==> config.mk <==
export PLATFORM = ihp-sg13g2
export DESIGN_NAME = framebuf_writer_flat
export DESIGN_NICKNAME = d
export VERILOG_FILES = /design/src/rtl/framebuf_writer_if.sv /design/src/rtl/framebuf_writer.sv /design/src/flat_wrapper.sv
export SDC_FILE = /design/constraint.sdc
export NUM_CORES = 1
export LEC_CHECK = 0
export BUFFER_PORTS_ARGS = -buffer_cell sg13g2_buf_4
export CORE_MARGIN = 18
export CORE_UTILIZATION = 54
export DETAILED_ROUTE_END_ITERATION = 10
export PLACE_DENSITY = 0.81
export SLEW_MARGIN = 20
export SYNTH_ARGS = -nofsm -noshare
export SYNTH_HDL_FRONTEND = slang
export SYNTH_SLANG_ARGS = --single-unit
==> constraint.sdc <==
create_clock -name clk_25 -period 1.34 [get_ports clk_25]
set_input_delay 0.067 -clock clk_25 [delete_from_list [all_inputs] [get_ports clk_25]]
set_output_delay 0.067 -clock clk_25 [all_outputs]
set_load 0.1 [all_outputs]
==> src/rtl/framebuf_writer_if.sv <==
// Pixel-stream, blanking and framebuffer write-port bundle for framebuf_writer.
// master is the capture/display side, slave is the writer.
interface framebuf_writer_if #(
  parameter int unsigned ADDR_WIDTH = 16,
  parameter int unsigned DATA_WIDTH = 8
) ();
  logic [DATA_WIDTH-1:0] pix_data;
  logic                  pix_valid;
  logic                  pix_sof;
  logic                  pix_ready;
  logic                  vblank;
  logic                  wr_en;
  logic [ADDR_WIDTH-1:0] wr_addr;
  logic [DATA_WIDTH-1:0] wr_data;
  logic                  rd_bank;
  logic [ADDR_WIDTH-1:0] rd_base;
  logic                  frame_done;
  logic                  overrun;
  logic [7:0]            drop_count;

  modport master (
    output pix_data, pix_valid, pix_sof, vblank,
    input  pix_ready, wr_en, wr_addr, wr_data, rd_bank, rd_base, frame_done, overrun, drop_count
  );

  modport slave (
    input  pix_data, pix_valid, pix_sof, vblank,
    output pix_ready, wr_en, wr_addr, wr_data, rd_bank, rd_base, frame_done, overrun, drop_count
  );
endinterface

==> src/rtl/framebuf_writer.sv <==
// Writes complete frames into the non-displayed half of a dual-bank framebuffer and
// flips the displayed bank only during vertical blanking.
module framebuf_writer #(
  parameter int unsigned FRAME_WIDTH  = 176,
  parameter int unsigned FRAME_HEIGHT = 144,
  parameter int unsigned ADDR_WIDTH   = 16,
  parameter int unsigned DATA_WIDTH   = 8
) (
  input  logic              clk_25,
  input  logic              reset_n,
  framebuf_writer_if.slave  bus
);
  localparam int unsigned N     = FRAME_WIDTH * FRAME_HEIGHT;
  localparam int unsigned OFF_W = $clog2(N);
  localparam logic [ADDR_WIDTH-1:0] BANK1_BASE = ADDR_WIDTH'(N);
  localparam logic [OFF_W-1:0]      LAST_OFF   = OFF_W'(N - 1);

  typedef enum logic [1:0] {StIdle, StWrite, StPending} state_e;

  state_e                r_state;
  logic [OFF_W-1:0]      r_offset;
  logic                  r_rd_bank;
  logic [ADDR_WIDTH-1:0] r_rd_base;
  logic                  r_wr_en;
  logic [ADDR_WIDTH-1:0] r_wr_addr;
  logic [DATA_WIDTH-1:0] r_wr_data;
  logic                  r_frame_done;
  logic                  r_overrun;
  logic [7:0]            r_drop_count;

  logic                  w_xfer;
  logic                  w_sof_xfer;
  logic [ADDR_WIDTH-1:0] w_wbase;

  assign w_xfer     = bus.pix_valid & reset_n;
  assign w_sof_xfer = w_xfer & bus.pix_sof;
  // Write bank is always the one not being displayed.
  assign w_wbase    = r_rd_bank ? '0 : BANK1_BASE;

  always_ff @(posedge clk_25) begin
    if (!reset_n) begin
      r_state      <= StIdle;
      r_offset     <= '0;
      r_rd_bank    <= 1'b0;
      r_rd_base    <= '0;
      r_wr_en      <= 1'b0;
      r_wr_addr    <= '0;
      r_wr_data    <= '0;
      r_frame_done <= 1'b0;
      r_overrun    <= 1'b0;
      r_drop_count <= '0;
    end else begin
      r_wr_en      <= 1'b0;
      r_frame_done <= 1'b0;
      unique case (r_state)
        StIdle: begin
          if (w_sof_xfer) begin
            r_wr_en   <= 1'b1;
            r_wr_addr <= w_wbase;
            r_wr_data <= bus.pix_data;
            r_offset  <= OFF_W'(1);
            r_state   <= StWrite;
          end
        end
        StWrite: begin
          if (w_sof_xfer) begin
            // Short frame: restart at offset 0 over the partial data.
            r_overrun <= 1'b1;
            r_wr_en   <= 1'b1;
            r_wr_addr <= w_wbase;
            r_wr_data <= bus.pix_data;
            r_offset  <= OFF_W'(1);
          end else if (w_xfer) begin
            r_wr_en   <= 1'b1;
            r_wr_addr <= w_wbase + ADDR_WIDTH'(r_offset);
            r_wr_data <= bus.pix_data;
            if (r_offset == LAST_OFF) begin
              r_frame_done <= 1'b1;
              r_offset     <= '0;
              r_state      <= StPending;
            end else begin
              r_offset <= r_offset + OFF_W'(1);
            end
          end
        end
        StPending: begin
          if (bus.vblank) begin
            r_rd_bank <= ~r_rd_bank;
            r_rd_base <= w_wbase;
            if (w_sof_xfer) begin
              // New write bank is the old read bank, whose base is r_rd_base.
              r_wr_en   <= 1'b1;
              r_wr_addr <= r_rd_base;
              r_wr_data <= bus.pix_data;
              r_offset  <= OFF_W'(1);
              r_state   <= StWrite;
            end else begin
              r_state <= StIdle;
            end
          end else if (w_sof_xfer && r_drop_count != 8'hFF) begin
            r_drop_count <= r_drop_count + 8'd1;
          end
        end
        default: r_state <= StIdle;
      endcase
    end
  end

  assign bus.pix_ready  = reset_n;
  assign bus.wr_en      = r_wr_en;
  assign bus.wr_addr    = r_wr_addr;
  assign bus.wr_data    = r_wr_data;
  assign bus.rd_bank    = r_rd_bank;
  assign bus.rd_base    = r_rd_base;
  assign bus.frame_done = r_frame_done;
  assign bus.overrun    = r_overrun;
  assign bus.drop_count = r_drop_count;
endmodule

==> src/flat_wrapper.sv <==
// flat-port wrapper written by rule: the top's interface ports become plain ports
module framebuf_writer_flat 
#(
  parameter int unsigned FRAME_WIDTH  = 176,
  parameter int unsigned FRAME_HEIGHT = 144,
  parameter int unsigned ADDR_WIDTH   = 16,
  parameter int unsigned DATA_WIDTH   = 8
)
  (clk_25, reset_n, bus_pix_data, bus_pix_valid, bus_pix_sof, bus_vblank, bus_pix_ready, bus_wr_en, bus_wr_addr, bus_wr_data, bus_rd_bank, bus_rd_base, bus_frame_done, bus_overrun, bus_drop_count);
  framebuf_writer_if #(.ADDR_WIDTH(ADDR_WIDTH), .DATA_WIDTH(DATA_WIDTH)) bus_i ();
  input  logic clk_25;
  input  logic reset_n;
  input wire logic [$bits(bus_i.pix_data)-1:0] bus_pix_data;
  input wire logic [$bits(bus_i.pix_valid)-1:0] bus_pix_valid;
  input wire logic [$bits(bus_i.pix_sof)-1:0] bus_pix_sof;
  input wire logic [$bits(bus_i.vblank)-1:0] bus_vblank;
  output wire logic [$bits(bus_i.pix_ready)-1:0] bus_pix_ready;
  output wire logic [$bits(bus_i.wr_en)-1:0] bus_wr_en;
  output wire logic [$bits(bus_i.wr_addr)-1:0] bus_wr_addr;
  output wire logic [$bits(bus_i.wr_data)-1:0] bus_wr_data;
  output wire logic [$bits(bus_i.rd_bank)-1:0] bus_rd_bank;
  output wire logic [$bits(bus_i.rd_base)-1:0] bus_rd_base;
  output wire logic [$bits(bus_i.frame_done)-1:0] bus_frame_done;
  output wire logic [$bits(bus_i.overrun)-1:0] bus_overrun;
  output wire logic [$bits(bus_i.drop_count)-1:0] bus_drop_count;
  assign bus_i.pix_data = bus_pix_data;
  assign bus_i.pix_valid = bus_pix_valid;
  assign bus_i.pix_sof = bus_pix_sof;
  assign bus_i.vblank = bus_vblank;
  assign bus_pix_ready = bus_i.pix_ready;
  assign bus_wr_en = bus_i.wr_en;
  assign bus_wr_addr = bus_i.wr_addr;
  assign bus_wr_data = bus_i.wr_data;
  assign bus_rd_bank = bus_i.rd_bank;
  assign bus_rd_base = bus_i.rd_base;
  assign bus_frame_done = bus_i.frame_done;
  assign bus_overrun = bus_i.overrun;
  assign bus_drop_count = bus_i.drop_count;
  framebuf_writer #(.FRAME_WIDTH(FRAME_WIDTH), .FRAME_HEIGHT(FRAME_HEIGHT), .ADDR_WIDTH(ADDR_WIDTH), .DATA_WIDTH(DATA_WIDTH)) u_core (.clk_25(clk_25), .reset_n(reset_n), .bus(bus_i));
endmodule
==> results.sh, run 1 <==
export IMPL_rsz0062_at_grt="no"
export IMPL_die_w_um=131
export IMPL_ys_types=32
export IMPL_critPathBufInv=2
export IMPL_power_w=0.00307
export IMPL_grt_overflow=0
export IMPL_max_clock_freq_mhz=812
export IMPL_clk_latency_ns=0.23
export IMPL_grt_pass1_vias=2276
export IMPL_firstDrtPassIters=4
export IMPL_min_period_ns=1.23
export IMPL_crit_chain="nand4_1, nor2_2, nand4_1, buf_4, o21ai_1, buf_2, nor2_1"
export IMPL_skew_ns=0.00252
export IMPL_max_slew_worst_pin_slew_ns=0.324
export IMPL_synth_top_area_frac=0.533
export IMPL_power_density_nw_per_um2=489
export IMPL_end_kind="register"
export IMPL_grt_pass1_wl_mm=14.4
export IMPL_r2r_slack_ns=0.11
export IMPL_wl_metal3_mm=3.86
export IMPL_relSlewSlack=0.871
export IMPL_dieArea_um2=17100
export IMPL_final_nets=440
export IMPL_grt_max_degree=9
export IMPL_hpwl_mm=7.06
export IMPL_max_stage_delay_ns=0.24
export IMPL_wl_metal2_mm=4.98
export IMPL_antenna_found_initial=0
export IMPL_groute_usage_overall=0.0734
export IMPL_final_area_um2=6270
export IMPL_ir_drop_uv=4320
export IMPL_num_rows=24
export IMPL_drt_iter0_drc=94
export IMPL_finalCritPeriodShare=0.919
export IMPL_fin_setup_tns_ns=0
export IMPL_port_buffer_count=53
export IMPL_synth_mux_area_frac=0.0112
export IMPL_cp_required_ns=1.46
export IMPL_synthCells=301
export IMPL_die_h_um=131
export IMPL_rr_worst_depth=7
export IMPL_synth_simple_area_share=0.235
export IMPL_viasPerCell=5.25
export IMPL_taps=0
export IMPL_area_growth_pct=28.9
export IMPL_ys_seq_area_frac=0.533
export IMPL_cts_resized=0
export IMPL_placed_area_um2=6000
export IMPL_slew_viol_final=0
export IMPL_ctsRootBufferMaster="buf_4"
export IMPL_post_route_cells_drive_above_1_share=0.166
export IMPL_leakage_nw=180
export IMPL_synth_area_top_cells="dfrbpq_1 (53%), nand2_1 (5.1%), nor2_1 (4.9%)"
export IMPL_ys_ff_latch=53
export IMPL_cts_htree_levels=3
export IMPL_synth_compound_area_frac=0.0924
export IMPL_cts_sinks=53
export IMPL_ant_nets=0
export IMPL_numCtsBuffers=9
export IMPL_hold_viol_final=0
export IMPL_start_util=0.567
export IMPL_wirelength_mm=8.99
export IMPL_diodes=0
export IMPL_cpMostUsedCell="nand4_1"
export IMPL_hold_class="in -> reg"
export IMPL_wl_per_cell_um=21.0
export IMPL_cp_slowest_cell="dfrbpq_1"
export IMPL_num_vias=2249
export IMPL_synth_xor_area_frac=0.0596
export IMPL_synth_comb_area_leader="simple AND/OR/NAND/NOR gates"
export IMPL_cap_violations=0
export IMPL_cts_buffer_depth=2
export IMPL_yosysMostFrequentCell="dfrbpq_1"
export IMPL_critPathKind="reg -> reg"
export IMPL_wl_metal4_um=157
export IMPL_synth_main_ff_cell="dfrbpq_1"
export IMPL_io_pins=66
export IMPL_cp_start_kind="register"
export IMPL_cp_top_family="simple AND/OR/NAND/NOR gates"
export IMPL_cp_arrival_ns=1.35
export IMPL_coreArea_um2=8580
export IMPL_clkTransAtPathRegs_ns=0.05
export IMPL_synth_area_um2=4870
export IMPL_syn_avg_cell_area_um2=16.2
export IMPL_drv_fanout=0
export IMPL_place_gp_congestion=0.521
export IMPL_cts_tree="built"
export IMPL_cp_depth=7
export IMPL_synth_area_leader_cell="dfrbpq_1"
export IMPL_finalSetupViolations=0
export IMPL_synth_commonest_cells="dfrbpq_1 (53), nand2_1 (34), nor2_1 (33)"
export IMPL_yosys_warnings=1
export IMPL_critPathMaxFanout=5
export IMPL_status="complete, no violations"
export IMPL_drc=0
export IMPL_worstHoldPathCells=3
-- final cells by class --
| cell class | count | area [um^2] |
|---|---|---|
| multi-input combinational | 203 | 1940 |
| fill | 398 | 2300 |
| clock inverter | 3 | 16.3 |
| sequential | 53 | 2600 |
| clock buffer | 9 | 131 |
| timing repair buffer | 80 | 1030 |
| inverter | 15 | 87.1 |
| tie | 65 | 472 |
-- logic make-up (layout without fill, tap and decap cells) --
group | Yosys count | after routing
mux | 3 | 3
xor+xnor | 20 | 20
compound gates | 47 | 47
flops | 53 | 53
simple gates | 133 | 133
other cells | 2 | 65
buf+inv | 43 | 107
-- repair_timing --
item	CTS	global route
endpoints found under the hold margin	4	2
hold buffers	4	2
pin swaps	1	1
setup buffers	1	2
setup endpoints to repair	4	14
-- path summary, 6_finish.rpt --
check / from / endpoint
worst min-delay path: bus_pix_data[6] / u_core.bus.wr_data[6]
worst max-delay path: u_core.r_offset[5] / u_core.r_offset[13]
worst max register to register: u_core.r_offset[5] / u_core.r_offset[13]
worst min register to register: u_core.bus.wr_addr[12] / u_core.bus.wr_addr[12]
-- stage by stage --
stage	util	cells	hold WS, ns	worst slack (ns)
final	0.731	428	0.0114	0.109
after global routing	0.731	428	0.00510	0.0174
after CTS	0.725	424	0.00148	0.0469
after detailed placement	0.699	407	0.242	-0.0244
after global placement	0.699	407	0.236	0.000971
after floorplan	-	364	0.173	0.0880
-- routing by layer --
metal,global-route usage,vias up,share of wire
Metal1,-,1217,-
Metal2,0.197,1004,0.55
Metal3,0.108,28,0.43
Metal4,0,0,0.017
Metal5,0,-,0
-- power by group --
group | internal (W) | total (W) | switching [W]
clock network | 0.000255 | 0.000592 | 0.000337
registers | 0.00216 | 0.00217 | 0.0000112
logic | 0.0000746 | 0.000305 | 0.000230
total | 0.00249 | 0.00307 | 0.000578
-- registers in the layout, summed over array words and instances (netlist names) --
name,flops
u_core.bus.wr_addr,16
u_core.r_state,2
u_core.bus.frame_done,1
u_core.r_offset,15
u_core.bus.wr_data,8
u_core.bus.overrun,1
u_core.bus.rd_base,1
u_core.bus.wr_en,1
u_core.bus.drop_count,8
-- layout by cell type, fill, tap and decap left out, types with 9 or more instances in the layout --
cell type and count:
buf_4 63, nor2_1 33, buf_1 17, xor2_1 14, nand4_1 10, nand3_1 13
inv_1 17, tiehi 53, dfrbpq_1 53, tielo 12, a21oi_1 18, and2_1 12
o21ai_1 18, nor3_1 10, a22oi_1 9, nand2_1 34
-- worst reg2reg max path, delay by kind of cell, from the launching register on --
family	cells	stage delay [ns]
AOI/OAI and AO/OA	1	0.09
buffers and inverters	2	0.24
DFF	1	0.24
and+or+nand+nor	4	0.55
Power figures use the tool's default switching activity.
==> inputs of run 2 (changes only) <==
--- a/config.mk
+++ b/config.mk
@@ -6,11 +6,9 @@
 export NUM_CORES = 1
 export LEC_CHECK = 0
 export BUFFER_PORTS_ARGS = -buffer_cell sg13g2_buf_4
-export CORE_MARGIN = 18
 export CORE_UTILIZATION = 54
 export DETAILED_ROUTE_END_ITERATION = 10
 export PLACE_DENSITY = 0.81
-export SLEW_MARGIN = 20
 export SYNTH_ARGS = -nofsm -noshare
 export SYNTH_HDL_FRONTEND = slang
 export SYNTH_SLANG_ARGS = --single-unit
==> run 2 against run 1 <==
Effect of this change:
- fmax down 1.0%
- worst setup slack got worse by 0.013 ns
- first-iteration DRC count grew 48%
- clock power decreased by 2%
- global-route usage shrank 0.082 points
- highest routed layer unchanged
- clock skew rose by 0.0038 ns
- die area fell by 1.5%
- largest power group unchanged
- total power decreased by 0.22%
- via count decreased by 0.80%
- register-to-register slack about the same
- cell area grew 0.58%
- count of clock-buffer cells in the layout did not move
==> results.sh, run 2 (same netlist as run 1, synthesis figures left out) <==
export IMPL_firstDrtPassIters=4
export IMPL_ff_latch_area_um2=2600
export IMPL_port_buffer_count=53
export IMPL_critPathKind="reg -> reg"
export IMPL_hold_path_endpoint="u_core.bus.wr_data[3]"
export IMPL_skew_ns=0.00634
export IMPL_numCtsBuffers=9
export IMPL_finalSetupViolations=0
export IMPL_dieArea_um2=16900
export IMPL_rsz0062_at_grt="yes"
export IMPL_power_density_nw_per_um2=485
export IMPL_largest_reg_flops=16
export IMPL_drc=0
export IMPL_r2r_slack_ns=0.1
export IMPL_final_area_um2=6310
export IMPL_cp_start_kind="register"
export IMPL_area_growth_pct=29.6
export IMPL_drt_iter0_drc=139
export IMPL_holdWs_ns=0.0336
export IMPL_grt_max_degree=9
export IMPL_die_w_um=130
export IMPL_cts_htree_levels=3
export IMPL_hold_class="in -> reg"
export IMPL_io_pins=66
export IMPL_grt_pass1_wl_mm=14.1
export IMPL_cts_sinks=53
export IMPL_ctsRootBufferMaster="buf_4"
export IMPL_hold_viol_final=0
export IMPL_post_route_cells_drive_above_1_share=0.162
export IMPL_hpwl_mm=7.20
export IMPL_cap_violations=0
export IMPL_timing_rr_start="u_core.r_offset[5]"
export IMPL_num_vias=2231
export IMPL_ir_drop_uv=5300
export IMPL_r2r_end="u_core.r_offset[14]"
export IMPL_place_gp_congestion=0.512
export IMPL_max_slew_worst_pin_slew_ns=0.274
export IMPL_cts_buffer_depth=2
export IMPL_min_from="bus_pix_data[3]"
export IMPL_taps=0
export IMPL_finalCritPeriodShare=0.928
export IMPL_max_clock_freq_mhz=804
export IMPL_worstHoldPathCells=3
export IMPL_diodes=0
export IMPL_status="complete, no violations"
export IMPL_placed_area_um2=6000
export IMPL_grt_overflow=0
export IMPL_ant_nets=0
export IMPL_clk_latency_ns=0.23
export IMPL_antenna_found_initial=0
export IMPL_min_period_ns=1.24
export IMPL_cp_required_ns=1.45
export IMPL_start_util=0.567
export IMPL_rr_worst_depth=5
export IMPL_fin_util=0.736
export IMPL_groute_usage_overall=0.0726
export IMPL_coreArea_um2=8580
export IMPL_relSlewSlack=0.891
export IMPL_critPathMaxFanout=5
export IMPL_wl_per_cell_um=20.8
export IMPL_fillers=397
export IMPL_viasPerCell=5.16
export IMPL_leakage_nw=178
export IMPL_cts_tree="built"
export IMPL_wirelength_mm=9.01
export IMPL_final_common_cell="buf_4"
export IMPL_die_h_um=130
export IMPL_grt_pass1_vias=2249
export IMPL_slew_viol_final=0
export IMPL_cp_arrival_ns=1.35
export IMPL_multi_input_area_um2=1940
export IMPL_final_cell_mix="buf_4 (63), dfrbpq_1 (53), tiehi (53)"
export IMPL_drv_fanout=0
export IMPL_final_nets=444
export IMPL_clkTransAtPathRegs_ns=0.05
export IMPL_end_kind="register"
export IMPL_num_rows=24
## run 2: final cells by class
class	instances	area share
repair buffers	84	0.169
multi-input cells	203	0.307
inverters	15	0.0138
flip-flops and latches	53	0.411
clock inverters	3	0.00259
clock buffers	9	0.0207
tie cells	65	0.0748
## run 2: metal layers
layer	GRT usage	routed length, um
Metal4	0	115
Metal2	0.195	5040
Metal3	0.107	3850
Metal5	0	0
## run 2: timing repair
| action | in CTS | in global routing |
|---|---|---|
| hold endpoints to repair | 4 | 3 |
| resized for setup | 0 | 1 |
| hold buffers | 4 | 3 |
| setup endpoints to repair | 0 | 15 |
| setup buffers | 0 | 5 |
## run 2: worst max-delay path: stages, from the launching register on
cell	delay [ns]
dfrbpq_1	0.23
nand4_1	0.21
nor4_2	0.27
nand4_1	0.21
xor2_1	0.14
nor2_1	0.07
## run 2: worst max-delay path by stage
stage                              from                        to  slack (ns)
2_1_floorplan  u_core.bus.drop_count[2]  u_core.bus.drop_count[5]        0.09
3_3_place_gp         u_core.r_offset[5]       u_core.r_offset[13]        0.13
3_5_place_dp         u_core.r_offset[5]       u_core.r_offset[14]        0.05
4_1_cts              u_core.r_offset[5]       u_core.r_offset[14]        0.03
5_1_grt               u_core.r_state[0]       u_core.r_offset[11]       -0.03
6_report             u_core.r_offset[5]       u_core.r_offset[14]         0.1
## run 2: metrics by stage
stage          setup TNS (ns)  instances  setup slack, ns  power (W)
6_report                    0        432           0.0958    0.00306
5_1_grt               -0.0280        432          -0.0279    0.00315
4_1_cts                     0        424           0.0271    0.00307
3_5_place_dp                0        408           0.0486    0.00249
3_3_place_gp                0        408            0.131    0.00249
2_1_floorplan               0        364           0.0880    0.00243
## run 2: power breakdown
part,total [W],internal [W],switching [W]
logic,0.000308,0.0000768,0.000231
clock network,0.000582,0.000255,0.000327
registers,0.00217,0.00216,0.0000109
